===== config.mk =====
export PLATFORM = ihp-sg13g2
export DESIGN_NAME = priority_dispatch_flat
export DESIGN_NICKNAME = d
export VERILOG_FILES = /design/src/rtl/priority_dispatch_if.sv /design/src/rtl/priority_dispatch.sv /design/src/flat_wrapper.sv
export SDC_FILE = /design/constraint.sdc
export NUM_CORES = 1
export LEC_CHECK = 0
export BUFFER_PORTS_ARGS = -buffer_cell sg13g2_buf_2
export CAP_MARGIN = 20
export CORE_UTILIZATION = 53
export CTS_BUF_LIST = sg13g2_buf_8
export CTS_CLUSTER_SIZE = 7
export DETAILED_ROUTE_END_ITERATION = 7
export GPL_ROUTABILITY_DRIVEN = 0
export PLACE_DENSITY = 0.82
export SETUP_SLACK_MARGIN = 0.02
export SYNTH_ARGS = -nofsm -noshare
export SYNTH_HDL_FRONTEND = slang
export SYNTH_SLANG_ARGS = --single-unit

===== constraint.sdc =====
create_clock -name clk -period 1.2 [get_ports clk]
set_input_delay 0.12 -clock clk [delete_from_list [all_inputs] [get_ports clk]]
set_output_delay 0.12 -clock clk [all_outputs]
set_load 0.1 [all_outputs]

===== src/rtl/priority_dispatch_if.sv =====
// Handshake/bus bundle between the priority encoder side and priority_dispatch.
// The dispatcher takes the slave view; the driving side takes the master view.
interface priority_dispatch_if #(
    parameter int CNT_W = 16
);
    logic             en;
    logic [7:0]       code_in;
    logic             out_ready;
    logic             err_clr;
    logic             out_valid;
    logic [3:0]       out_idx;
    logic [15:0]      clr_onehot;
    logic [CNT_W-1:0] grant_cnt;
    logic             err_illegal;
    logic             timeout_flag;

    modport master (
        output en, code_in, out_ready, err_clr,
        input  out_valid, out_idx, clr_onehot, grant_cnt, err_illegal, timeout_flag
    );

    modport slave (
        input  en, code_in, out_ready, err_clr,
        output out_valid, out_idx, clr_onehot, grant_cnt, err_illegal, timeout_flag
    );
endinterface


===== src/rtl/priority_dispatch.sv =====
// Latches a priority-encoder index, offers it on valid/ready and pulses a one-hot clear per grant.
// Optional OFFER abandon timer is built when PRIO_DISPATCH_TIMEOUT_EN is defined.
module priority_dispatch #(
    parameter int HOLDOFF_CYCLES = 2,
    parameter int CNT_W          = 16,
    parameter int TIMEOUT_CYCLES = 255
) (
    input  logic               clk,
    input  logic               rst,
    priority_dispatch_if.slave bus
);
    typedef enum logic [1:0] {
        S_IDLE    = 2'd0,
        S_OFFER   = 2'd1,
        S_HOLDOFF = 2'd2
    } state_t;

    localparam int            HW        = (HOLDOFF_CYCLES > 0) ? $clog2(HOLDOFF_CYCLES + 1) : 1;
    localparam logic [HW-1:0] HOLD_LOAD = HW'(HOLDOFF_CYCLES);

    state_t           r_state;
    state_t           w_state_nxt;
    logic [HW-1:0]    r_hold_cnt;
    logic [HW-1:0]    w_hold_nxt;
    logic             r_valid;
    logic [3:0]       r_idx;
    logic [15:0]      r_clr;
    logic [CNT_W-1:0] r_cnt;
    logic             r_err;
    logic             w_accept;
    logic             w_illegal;
    logic             w_hs;
    logic             w_tout;

`ifdef PRIO_DISPATCH_TIMEOUT_EN
    localparam int            TW   = (TIMEOUT_CYCLES > 0) ? $clog2(TIMEOUT_CYCLES + 1) : 1;
    // Abandon on the edge that closes the TIMEOUT_CYCLES-th unanswered OFFER cycle.
    localparam logic [TW-1:0] TLIM = (TIMEOUT_CYCLES > 0) ? TW'(TIMEOUT_CYCLES - 1) : '0;

    logic [TW-1:0] r_wait;
    logic          r_tout;

    assign w_tout = (r_state == S_OFFER) && !w_hs && (r_wait >= TLIM);

    always_ff @(posedge clk or posedge rst) begin
        if (rst) begin
            r_wait <= '0;
            r_tout <= 1'b0;
        end else begin
            if (r_state == S_OFFER && !w_hs && !w_tout)
                r_wait <= r_wait + TW'(1);
            else
                r_wait <= '0;
            if (bus.err_clr)
                r_tout <= 1'b0;
            else if (w_tout)
                r_tout <= 1'b1;
        end
    end

    assign bus.timeout_flag = r_tout;
`else
    assign w_tout           = 1'b0;
    assign bus.timeout_flag = 1'b0;
`endif

    assign w_accept  = (r_state == S_IDLE) && bus.en && (bus.code_in[7:4] == 4'h0);
    assign w_illegal = (r_state == S_IDLE) && bus.en && (bus.code_in[7:4] != 4'h0)
                       && (bus.code_in != 8'hF0);
    assign w_hs      = (r_state == S_OFFER) && r_valid && bus.out_ready;

    always_comb begin
        w_state_nxt = r_state;
        w_hold_nxt  = r_hold_cnt;
        case (r_state)
            S_IDLE: begin
                if (w_accept)
                    w_state_nxt = S_OFFER;
            end
            S_OFFER: begin
                if (w_hs) begin
                    if (HOLDOFF_CYCLES > 0) begin
                        w_state_nxt = S_HOLDOFF;
                        w_hold_nxt  = HOLD_LOAD;
                    end else begin
                        w_state_nxt = S_IDLE;
                    end
                end else if (w_tout) begin
                    w_state_nxt = S_HOLDOFF;
                    w_hold_nxt  = HOLD_LOAD;
                end
            end
            S_HOLDOFF: begin
                // Leave when the count would reach zero, so HOLDOFF lasts exactly HOLDOFF_CYCLES.
                if (r_hold_cnt <= HW'(1)) begin
                    w_state_nxt = S_IDLE;
                    w_hold_nxt  = '0;
                end else begin
                    w_hold_nxt  = r_hold_cnt - HW'(1);
                end
            end
            default: begin
                w_state_nxt = S_IDLE;
                w_hold_nxt  = '0;
            end
        endcase
    end

    always_ff @(posedge clk or posedge rst) begin
        if (rst) begin
            r_state    <= S_IDLE;
            r_hold_cnt <= '0;
            r_valid    <= 1'b0;
            r_idx      <= 4'h0;
            r_clr      <= 16'h0;
            r_cnt      <= '0;
            r_err      <= 1'b0;
        end else begin
            r_state    <= w_state_nxt;
            r_hold_cnt <= w_hold_nxt;
            if (w_accept) begin
                r_valid <= 1'b1;
                r_idx   <= bus.code_in[3:0];
            end else if (w_hs || w_tout) begin
                r_valid <= 1'b0;
            end
            r_clr <= w_hs ? (16'h1 << r_idx) : 16'h0;
            if (w_hs && (r_cnt != {CNT_W{1'b1}}))
                r_cnt <= r_cnt + CNT_W'(1);
            if (bus.err_clr)
                r_err <= 1'b0;
            else if (w_illegal)
                r_err <= 1'b1;
        end
    end

    assign bus.out_valid   = r_valid;
    assign bus.out_idx     = r_idx;
    assign bus.clr_onehot  = r_clr;
    assign bus.grant_cnt   = r_cnt;
    assign bus.err_illegal = r_err;
endmodule

===== src/flat_wrapper.sv =====
// flat-port wrapper written by rule: the top's interface ports become plain ports
module priority_dispatch_flat 
#(
    parameter int HOLDOFF_CYCLES = 2,
    parameter int CNT_W          = 16,
    parameter int TIMEOUT_CYCLES = 255
)
  (clk, rst, bus_en, bus_code_in, bus_out_ready, bus_err_clr, bus_out_valid, bus_out_idx, bus_clr_onehot, bus_grant_cnt, bus_err_illegal, bus_timeout_flag);
  priority_dispatch_if #(.CNT_W(CNT_W)) bus_i ();
  input  logic clk;
  input  logic rst;
  input wire logic [$bits(bus_i.en)-1:0] bus_en;
  input wire logic [$bits(bus_i.code_in)-1:0] bus_code_in;
  input wire logic [$bits(bus_i.out_ready)-1:0] bus_out_ready;
  input wire logic [$bits(bus_i.err_clr)-1:0] bus_err_clr;
  output wire logic [$bits(bus_i.out_valid)-1:0] bus_out_valid;
  output wire logic [$bits(bus_i.out_idx)-1:0] bus_out_idx;
  output wire logic [$bits(bus_i.clr_onehot)-1:0] bus_clr_onehot;
  output wire logic [$bits(bus_i.grant_cnt)-1:0] bus_grant_cnt;
  output wire logic [$bits(bus_i.err_illegal)-1:0] bus_err_illegal;
  output wire logic [$bits(bus_i.timeout_flag)-1:0] bus_timeout_flag;
  assign bus_i.en = bus_en;
  assign bus_i.code_in = bus_code_in;
  assign bus_i.out_ready = bus_out_ready;
  assign bus_i.err_clr = bus_err_clr;
  assign bus_out_valid = bus_i.out_valid;
  assign bus_out_idx = bus_i.out_idx;
  assign bus_clr_onehot = bus_i.clr_onehot;
  assign bus_grant_cnt = bus_i.grant_cnt;
  assign bus_err_illegal = bus_i.err_illegal;
  assign bus_timeout_flag = bus_i.timeout_flag;
  priority_dispatch #(.HOLDOFF_CYCLES(HOLDOFF_CYCLES), .CNT_W(CNT_W), .TIMEOUT_CYCLES(TIMEOUT_CYCLES)) u_core (.clk(clk), .rst(rst), .bus(bus_i));
endmodule

==> impl_metrics.json, run 1 <==
{
  "route.detailed.drc": 0,
  "yosysMostFrequentCell": "dfrbpq_1",
  "synth_area_mm2": 0.003182,
  "max-slew-margin-rel": 0.8998,
  "drtPass1Iterations": 4,
  "critPathMaxFanout": 4,
  "max_stage_delay_ns": 0.25,
  "io_pins": 52,
  "ys_ff_latch": 42,
  "hpwlAfterDp_mm": 4.631,
  "antenna_left": 0,
  "cts_sinks": 42,
  "critical_path.top_delay_family": "simple AND/OR/NAND/NOR gates",
  "drtIter0Drc": 80,
  "wl_mm": 5.837,
  "taps": 0,
  "rows": 20,
  "areaGrowthSynthToFinish_pct": 27.77,
  "cts_buffer_depth": 2,
  "clk_pin_slew_ns": 0.03,
  "viasPerCell": 5.774,
  "worst_path_max_delay_cell": "nor4_2",
  "core_mm2": 0.005806,
  "antenna_found_initial": 0,
  "skew_ns": 0.002684,
  "synth_compound_area_frac": 0.04105,
  "dp_cells": 218,
  "final_hold_viol_count": 0,
  "die_w_um": 112.5,
  "grt_use_total": 0.06729,
  "cts_tree": "built",
  "hold-worst-slack_ns": 0.06461,
  "yosysUniqueCellTypes": 26,
  "seq_area_frac_synth": 0.6465,
  "cts_inserted_buffers": 9,
  "synth_top_area_share": 0.6465,
  "cp_cell_sequence": "nand4_1 > buf_1 > nor4_2 > nand4_1 > xnor2_1",
  "cp.required_ns": 1.25,
  "synth_xor_area_frac": 0.01824,
  "wl_per_cell_um": 24.42,
  "hp-class": "in -> reg",
  "yosys.area.top_type": "dfrbpq_1",
  "synth_cells": 154,
  "ys_warn_count": 1,
  "finalNetCount": 247,
  "final_util": 0.7003,
  "r2r_cells": 5,
  "cp.arrival_ns": 1.16,
  "synth_comb_area_leader": "simple AND/OR/NAND/NOR gates",
  "tightest_slew_ns": 0.2512,
  "netlist_top_cells_area": "dfrbpq_1 (65%), mux2_1 (5.1%), nor2_1 (4.3%)",
  "rsz0062_at_grt": "false",
  "die_h_um": 112.5,
  "start_util": 0.5481,
  "cts_hold_buf": 0,
  "power_density_mw_per_mm2": 951.5,
  "drv_fanout": 0,
  "synth_nets": 167,
  "worstSetupPathType": "reg -> reg",
  "layout-drive-gt1-share": 0.3473,
  "detailroute.via_count": 1380,
  "grt_pass1_wl_mm": 9.172,
  "ir_drop_uv": 7887,
  "fin_crit_sh": 0.9244,
  "worstSetupPathDepth": 5,
  "synthMuxAreaShare": 0.05758,
  "syn_area_per_cell_um2": 20.67,
  "startpoint_type": "flip-flop",
  "crit_buf_inv": 1,
  "slew_viol_final": 0,
  "ys.flop_type": "dfrbpq_1",
  "layout_min_cycle_time_ns": 1.109,
  "diodes": 0,
  "outcome": "complete, no violations",
  "hold_depth": 2,
  "dieArea_mm2": 0.01265,
  "clk_latency_ns": 0.17,
  "p_leak_nw": 135.6,
  "synthTopCellsByCount": "dfrbpq_1 (42), nor2_1 (19), nand2_1 (12), a21oi_1 (9), mux2_1 (9)",
  "root_buffer": "buf_8",
  "p_total_mw": 3.869,
  "fmax_ghz": 0.9014,
  "port_buffers": 50,
  "max_cap_viol_count": 0,
  "crit_top_cell": "nand4_1",
  "worst_setup_path_end_kind": "flip-flop",
  "first_global_vias": 1379,
  "h-tree-depth": 3,
  "fillers": 259,
  "finalSetupViolCount": 0,
  "grt_max_degree": 9,
  "synth-simple-area-share": 0.2229,
  "overflow": 0,
  "final_cells": 239
}
-- placed cells by master (no fill, tap or decap), types with 4 or more instances in the layout --
master     n
nor2_1    19
inv_1     11
dfrbpq_1  25
a21oi_1    9
mux2_1     9
xnor2_1    4
nand3_1    6
buf_2     52
buf_1     19
and2_1     4
nand2_1   12
nand4_1    7
nor4_1     7
dfrbpq_2  17
o21ai_1    4
buf_8      9
nand2b_1   8
-- per-stage QoR --
stage	worst slack, ns	cell area [um^2]	TNS [ns]
after global routing	0.02417	4066	0
after floorplan	-0.06610	3213	-0.07334
final	0.09067	4066	0
after CTS	0.06663	4021	0
after detailed placement	0.08711	3770	0
after global placement	0.1195	3770	0
-- cell type report --
cell class	count	area (um^2)	share of cell area
Timing Repair Buffer	71	609.6	0.1499
Tie cell	1	7.258	0.001785
Clock inverter	7	38.10	0.009371
Sequential cell	42	2088	0.5136
Inverter	4	21.77	0.005355
Clock buffer	9	212.3	0.05221
Multi-Input combinational cell	105	1089	0.2677
-- layer usage --
layer   part of all wire  wire length [um]  up-vias  global-route usage
Metal1                 -                 -      731                   -
Metal2              0.62              3608      624              0.1990
Metal3              0.37              2135       25             0.08495
Metal4             0.016                93        0                   0
Metal5                 0                 0        -                   0
-- logic make-up after synthesis --
logic type / after synthesis
simple gates: 77
flops: 42
compound gates: 14
mux: 10
buf+inv: 6
xor+xnor: 4
other cells: 1
-- where the power goes --
part / switching [mW] / internal [mW] / total (mW)
Clock: 0.349 / 0.568 / 0.916
Combinational: 0.566 / 0.177 / 0.742
Sequential: 0.0953 / 2.11 / 2.21
Total: 1.01 / 2.86 / 3.87
-- registers in the layout (all words and copies together) (netlist names) --
signal,cells
u_core.bus.grant_cnt,16
u_core.bus.out_valid,1
u_core.r_state,2
u_core.bus.clr_onehot,16
u_core.bus.out_idx,4
u_core.bus.err_illegal,1
u_core.r_hold_cnt,2
-- what timing repair did --
| action | 4_1_cts | 5_1_grt |
|---|---|---|
| setup buffers | 0 | 5 |
| resized for setup | 0 | 1 |
| endpoints found under the setup margin | 0 | 7 |
-- worst paths after layout --
check | slack [ns] | from | endpoint
hold reg to reg | 0.28 | u_core.bus.grant_cnt[11] | u_core.bus.grant_cnt[11]
setup / recovery | 0.09 | u_core.bus.grant_cnt[3] | u_core.bus.grant_cnt[11]
setup reg to reg | 0.09 | u_core.bus.grant_cnt[3] | u_core.bus.grant_cnt[11]
hold / removal | 0.06 | bus_err_clr | u_core.bus.err_illegal
max in group asynchronous | 0.53 | rst | u_core.bus.grant_cnt[0]
min in group asynchronous | 0.37 | rst | u_core.bus.clr_onehot[12]
(Power assumes the default switching activity.)
==> inputs of run 2 (changes only) <==
--- a/config.mk
+++ b/config.mk
@@ -5,7 +5,7 @@
 export SDC_FILE = /design/constraint.sdc
 export NUM_CORES = 1
 export LEC_CHECK = 0
-export BUFFER_PORTS_ARGS = -buffer_cell sg13g2_buf_2
+export BUFFER_PORTS_ARGS = -buffer_cell sg13g2_buf_4
 export CAP_MARGIN = 20
 export CORE_UTILIZATION = 53
 export CTS_BUF_LIST = sg13g2_buf_8
==> run 2 against run 1 <==
Against the previous run:
- combinational power up 8.2%
- hold slack gained 0.013 ns
- global-route usage is 0.083 points higher
- sequential power is essentially flat
==> impl_metrics.json, run 2 (synthesis results as in run 1) <==
{
  "rsz0062_at_grt": "true",
  "clk_pin_slew_ns": 0.03,
  "cp.arrival_ns": 1.15,
  "skew_ns": 0.003993,
  "cts_buffer_depth": 2,
  "antenna_left": 0,
  "min_from": "bus_err_clr",
  "die_w_um": 112.5,
  "drtIter0Drc": 94,
  "max-slew-margin-rel": 0.8801,
  "drtPass1Iterations": 4,
  "io_pins": 52,
  "cts_sinks": 42,
  "cp.required_ns": 1.24,
  "viasPerCell": 5.918,
  "port_buffers": 50,
  "cts_tree": "built",
  "hold-worst-slack_ns": 0.07752,
  "cts_resized": 0,
  "fmax_ghz": 0.9078,
  "p_leak_nw": 128.2,
  "tightest_slew_ns": 0.3007,
  "core_mm2": 0.005806,
  "critPathMaxFanout": 6,
  "antenna_found_initial": 0,
  "ir_drop_uv": 12980,
  "clk_latency_ns": 0.17,
  "rows": 20,
  "cp_cell_sequence": "nand4_1 > nor3_1 > nand2_1 > a21oi_1",
  "layout_min_cycle_time_ns": 1.102,
  "worstSetupPathType": "reg -> reg",
  "wl_metal2_mm": 3.595,
  "finalNetCount": 241,
  "max_stage_delay_ns": 0.30,
  "areaGrowthSynthToFinish_pct": 34.95,
  "wl_metal3_mm": 2.112,
  "startpoint": "u_core.bus.grant_cnt[4]",
  "reg2reg_from": "u_core.bus.grant_cnt[4]",
  "layout_commonest_cell": "buf_4",
  "route.metal4.wl_um": 125,
  "slew_viol_final": 0,
  "cts_setup_buffers": 0,
  "layout-drive-gt1-share": 0.3562,
  "cts_hold_buf": 0,
  "diodes": 0,
  "worst_path_max_delay_cell": "nor3_1",
  "fin_crit_sh": 0.9180,
  "grt_pass1_wl_mm": 9.100,
  "layout_common_cells": "buf_4 (51), dfrbpq_1 (25), nor2_1 (19)",
  "fillers": 248,
  "cts_inserted_buffers": 9,
  "detailroute.via_count": 1379,
  "h-tree-depth": 3,
  "drv_fanout": 0,
  "worst_setup_path_end_kind": "flip-flop",
  "root_buffer": "buf_8",
  "die_h_um": 112.5,
  "startpoint_type": "flip-flop",
  "max_cap_viol_count": 0,
  "grt_use_total": 0.06812,
  "dieArea_mm2": 0.01265,
  "first_global_vias": 1352,
  "hp-class": "in -> reg",
  "hpwlAfterDp_mm": 4.682,
  "power_density_mw_per_mm2": 917.1,
  "start_util": 0.5481,
  "route.detailed.drc": 0,
  "wl_per_cell_um": 25.03,
  "final_hold_viol_count": 0,
  "tns_ns": 0,
  "taps": 0,
  "outcome": "complete, no violations",
  "grt_max_degree": 9,
  "overflow": 0,
  "wl_mm": 5.832,
  "finalSetupViolCount": 0
}
[run 2: changes by cell type in the layout (fill, tap and decap cells not counted)]
cell and delta:
buf_1 -7, buf_2 -50, buf_4 +51, nor3_1 +1, nor3_2 -1
[run 2: report_power, final]
group          internal [mW]  switching, mW  total, mW
Combinational          0.235          0.567      0.803
Clock                  0.568          0.350      0.917
Sequential              2.11          0.104       2.22
Total                   2.92           1.02       3.94
[run 2: worst paths after layout]
| check | cells past startpoint | slack (ns) | end |
|---|---|---|---|
| hold reg to reg | 1 | 0.28 | u_core.bus.grant_cnt[11] |
| setup / recovery | 4 | 0.1 | u_core.bus.grant_cnt[1] |
| max in group asynchronous | 4 | 0.57 | u_core.bus.clr_onehot[7] |
| setup reg to reg | 4 | 0.1 | u_core.bus.grant_cnt[1] |
| min in group asynchronous | 2 | 0.29 | u_core.bus.out_valid |
| hold / removal | 2 | 0.08 | u_core.bus.err_illegal |
[run 2: final cells by class]
class / count / area, um^2 / area share
flip-flops and latches: 42 / 2088 / 0.4863
multi-input cells: 105 / 1081 / 0.2518
repair buffers: 65 / 845.5 / 0.1969
clock buffers: 9 / 212.3 / 0.04943
clock inverters: 7 / 38.10 / 0.008872
inverters: 4 / 21.77 / 0.005070
tie cells: 1 / 7.258 / 0.001690
[run 2: worst max-delay path: cells and delay by family, from the launching register on]
family	cells	cell delay, ns
compound gates	1	0.09
flops	1	0.22
simple gates	3	0.67
[run 2: per-layer routing]
layer | vias to the layer above | share of wire | GRT usage
Metal3 | 32 | 0.36 | 0.08755
Metal4 | 0 | 0.021 | 0
Metal2 | 626 | 0.62 | 0.1994
Metal1 | 721 | - | -
Metal5 | - | 0 | 0
[run 2: stage by stage]
step | worst slack, ns | power (mW) | area [um^2] | cells | util
after floorplan | -0.06610 | 2.786 | 3213 | 154 | -
after global placement | 0.1123 | 3.008 | 4037 | 216 | 0.6953
after detailed placement | 0.1165 | 3.037 | 4037 | 216 | 0.6953
after CTS | 0.09817 | 3.960 | 4287 | 232 | 0.7384
after global routing | -0.003234 | 4.073 | 4295 | 233 | 0.7397
final | 0.09843 | 3.939 | 4295 | 233 | 0.7397
==> inputs of run 3 (changes only) <==
==> constraint.sdc (replaced) <==
create_clock -name clk -period 1.1 [get_ports clk]
set_input_delay 0.11 -clock clk [delete_from_list [all_inputs] [get_ports clk]]
set_output_delay 0.11 -clock clk [all_outputs]
set_load 0.1 [all_outputs]
==> run 3 against run 2 <==
Against the previous run:
- the run now ends with setup timing unresolved
- sequential power up 8%
- sequential share of layout area decreased by 2.3 points
- global-route usage increased by 0.37 points
- clock power up 11%
- combinational power rose by 18%
- first-iteration DRC count grew 17%
- total power increased by 11%
- critical path type unchanged
==> impl_metrics.json, run 3 (synthesis results as in run 1) <==
{
  "busiest_layer": "Metal2",
  "drv_fanout": 0,
  "min_from": "bus_err_clr",
  "antenna_found_initial": 0,
  "finalNetCount": 264,
  "hpwlAfterDp_mm": 4.715,
  "overflow": 0,
  "r2r_cells": 7,
  "ir_drop_uv": 7244,
  "critPathMaxFanout": 3,
  "io_pins": 52,
  "drtPass1Iterations": 4,
  "final-seq-area_mm2": 0.002088,
  "hold_depth": 2,
  "grt_max_degree": 9,
  "final_hold_viol_count": 0,
  "outcome": "finished, violations left",
  "metal3_usage": 0.09448,
  "antenna_left": 0,
  "power_density_mw_per_mm2": 968.3,
  "max-slew-margin-rel": 0.8926,
  "fmax_ghz": 0.8712,
  "hp-class": "in -> reg",
  "cts_inserted_buffers": 9,
  "diodes": 0,
  "worstSetupPathType": "reg -> reg",
  "drtIter0Drc": 110,
  "cts_tree": "built",
  "layout-drive-gt1-share": 0.3828,
  "startpoint_type": "flip-flop",
  "cp.required_ns": 1.15,
  "root_buffer": "buf_8",
  "tns_ns": -0.1508,
  "cp.arrival_ns": 1.20,
  "max_cap_viol_count": 0,
  "grt_use_total": 0.07184,
  "p_leak_nw": 120.0,
  "port_buffers": 50,
  "first_global_vias": 1461,
  "finalSetupViolCount": 6,
  "die_w_um": 112.5,
  "fillers": 225,
  "layout_commonest_cell": "buf_4",
  "tightest_slew_ns": 0.2693,
  "start_util": 0.5481,
  "grt_pass1_wl_mm": 9.705,
  "route.detailed.drc": 0,
  "fin_crit_sh": 1.043,
  "wl_per_cell_um": 25.08,
  "skew_ns": 0.003938,
  "slew_viol_final": 0,
  "min_to": "u_core.bus.err_illegal",
  "reg2reg_from": "u_core.bus.grant_cnt[0]",
  "die_h_um": 112.5,
  "dieArea_mm2": 0.01265,
  "fin_ws_ns": -0.04779,
  "h-tree-depth": 3,
  "rr_endpoint": "u_core.bus.grant_cnt[7]",
  "gr-usage-metal4": 0,
  "cts_buffer_depth": 2,
  "taps": 0,
  "cts_hold_buf": 0,
  "clk_pin_slew_ns": 0.03,
  "cts_sinks": 42,
  "layout_common_cells": "buf_4 (50), buf_1 (27), dfrbpq_1 (25)",
  "rsz0062_at_grt": "true",
  "wl_mm": 6.421,
  "violations": "setup timing",
  "p_total_mw": 4.362,
  "reg2reg_slack_ns": -0.05,
  "rows": 20,
  "viasPerCell": 5.703,
  "layout_min_cycle_time_ns": 1.148,
  "core_mm2": 0.005806,
  "worst_setup_path_end_kind": "flip-flop",
  "detailroute.via_count": 1460,
  "metal2_usage": 0.2074,
  "clk_latency_ns": 0.17,
  "areaGrowthSynthToFinish_pct": 41.56,
  "multiInputGateArea_mm2": 0.001116
}
[run 3: changes by cell type in the layout (fill, tap and decap cells not counted), sizes merged]
cell  delta
buf     +23
[run 3: what timing repair did]
item                                   in CTS  in global routing
setup endpoints to repair                   5                 14
setup buffers                               3                 19
resized for setup                           0                 11
pin swaps                                   1                 12
endpoints found under the hold margin       0                  0
[run 3: worst max path at each step]
| stage | from | endpoint | slack (ns) | cells past startpoint |
|---|---|---|---|---|
| after floorplan | u_core.bus.grant_cnt[3] | u_core.bus.grant_cnt[14] | -0.16 | 4 |
| after global placement | u_core.bus.grant_cnt[4] | u_core.bus.grant_cnt[11] | 0.05 | 4 |
| after detailed placement | u_core.bus.grant_cnt[4] | u_core.bus.grant_cnt[9] | -0.02 | 4 |
| after CTS | u_core.bus.grant_cnt[3] | u_core.bus.grant_cnt[9] | 0.03 | 5 |
| after global routing | u_core.bus.grant_cnt[0] | u_core.bus.grant_cnt[7] | -0.12 | 7 |
| final | u_core.bus.grant_cnt[0] | u_core.bus.grant_cnt[7] | -0.05 | 7 |
[run 3: stage by stage]
step | util | setup slack (ns) | area, um^2 | cells | hold WS, ns
floorplan | - | -0.1649 | 3224 | 154 | 0.1659
global placement | 0.7003 | 0.04797 | 4066 | 219 | 0.2417
detailed placement | 0.7003 | -0.02132 | 4066 | 219 | 0.2428
CTS | 0.7472 | 0.03141 | 4338 | 238 | 0.05924
global route | 0.7759 | -0.1210 | 4505 | 256 | 0.05392
finish | 0.7759 | -0.04779 | 4505 | 256 | 0.06490
[run 3: cell type report]
class / instances / area share
clock inverters: 7 / 0.008458
tie cells: 1 / 0.001611
flip-flops and latches: 42 / 0.4636
multi-input cells: 105 / 0.2477
repair buffers: 88 / 0.2267
inverters: 4 / 0.004833
clock buffers: 9 / 0.04712
[run 3: metal layers]
layer	share of wire	wire length, um
Metal2	0.60	3877
Metal3	0.37	2378
Metal4	0.026	165
Metal5	0	0
[run 3: where the power goes]
part / internal [mW] / total (mW) / switching [mW]
combinational: 0.283 / 0.947 / 0.664
clock: 0.620 / 1.02 / 0.400
sequential: 2.31 / 2.40 / 0.0897
[run 3: worst max-delay path: stages (launching register included)]
cell,delay (ns)
dfrbpq_2,0.19
nand4_1,0.18
buf_1,0.12
nor3_2,0.09
buf_1,0.10
buf_1,0.07
nand4_1,0.12
mux2_1,0.16
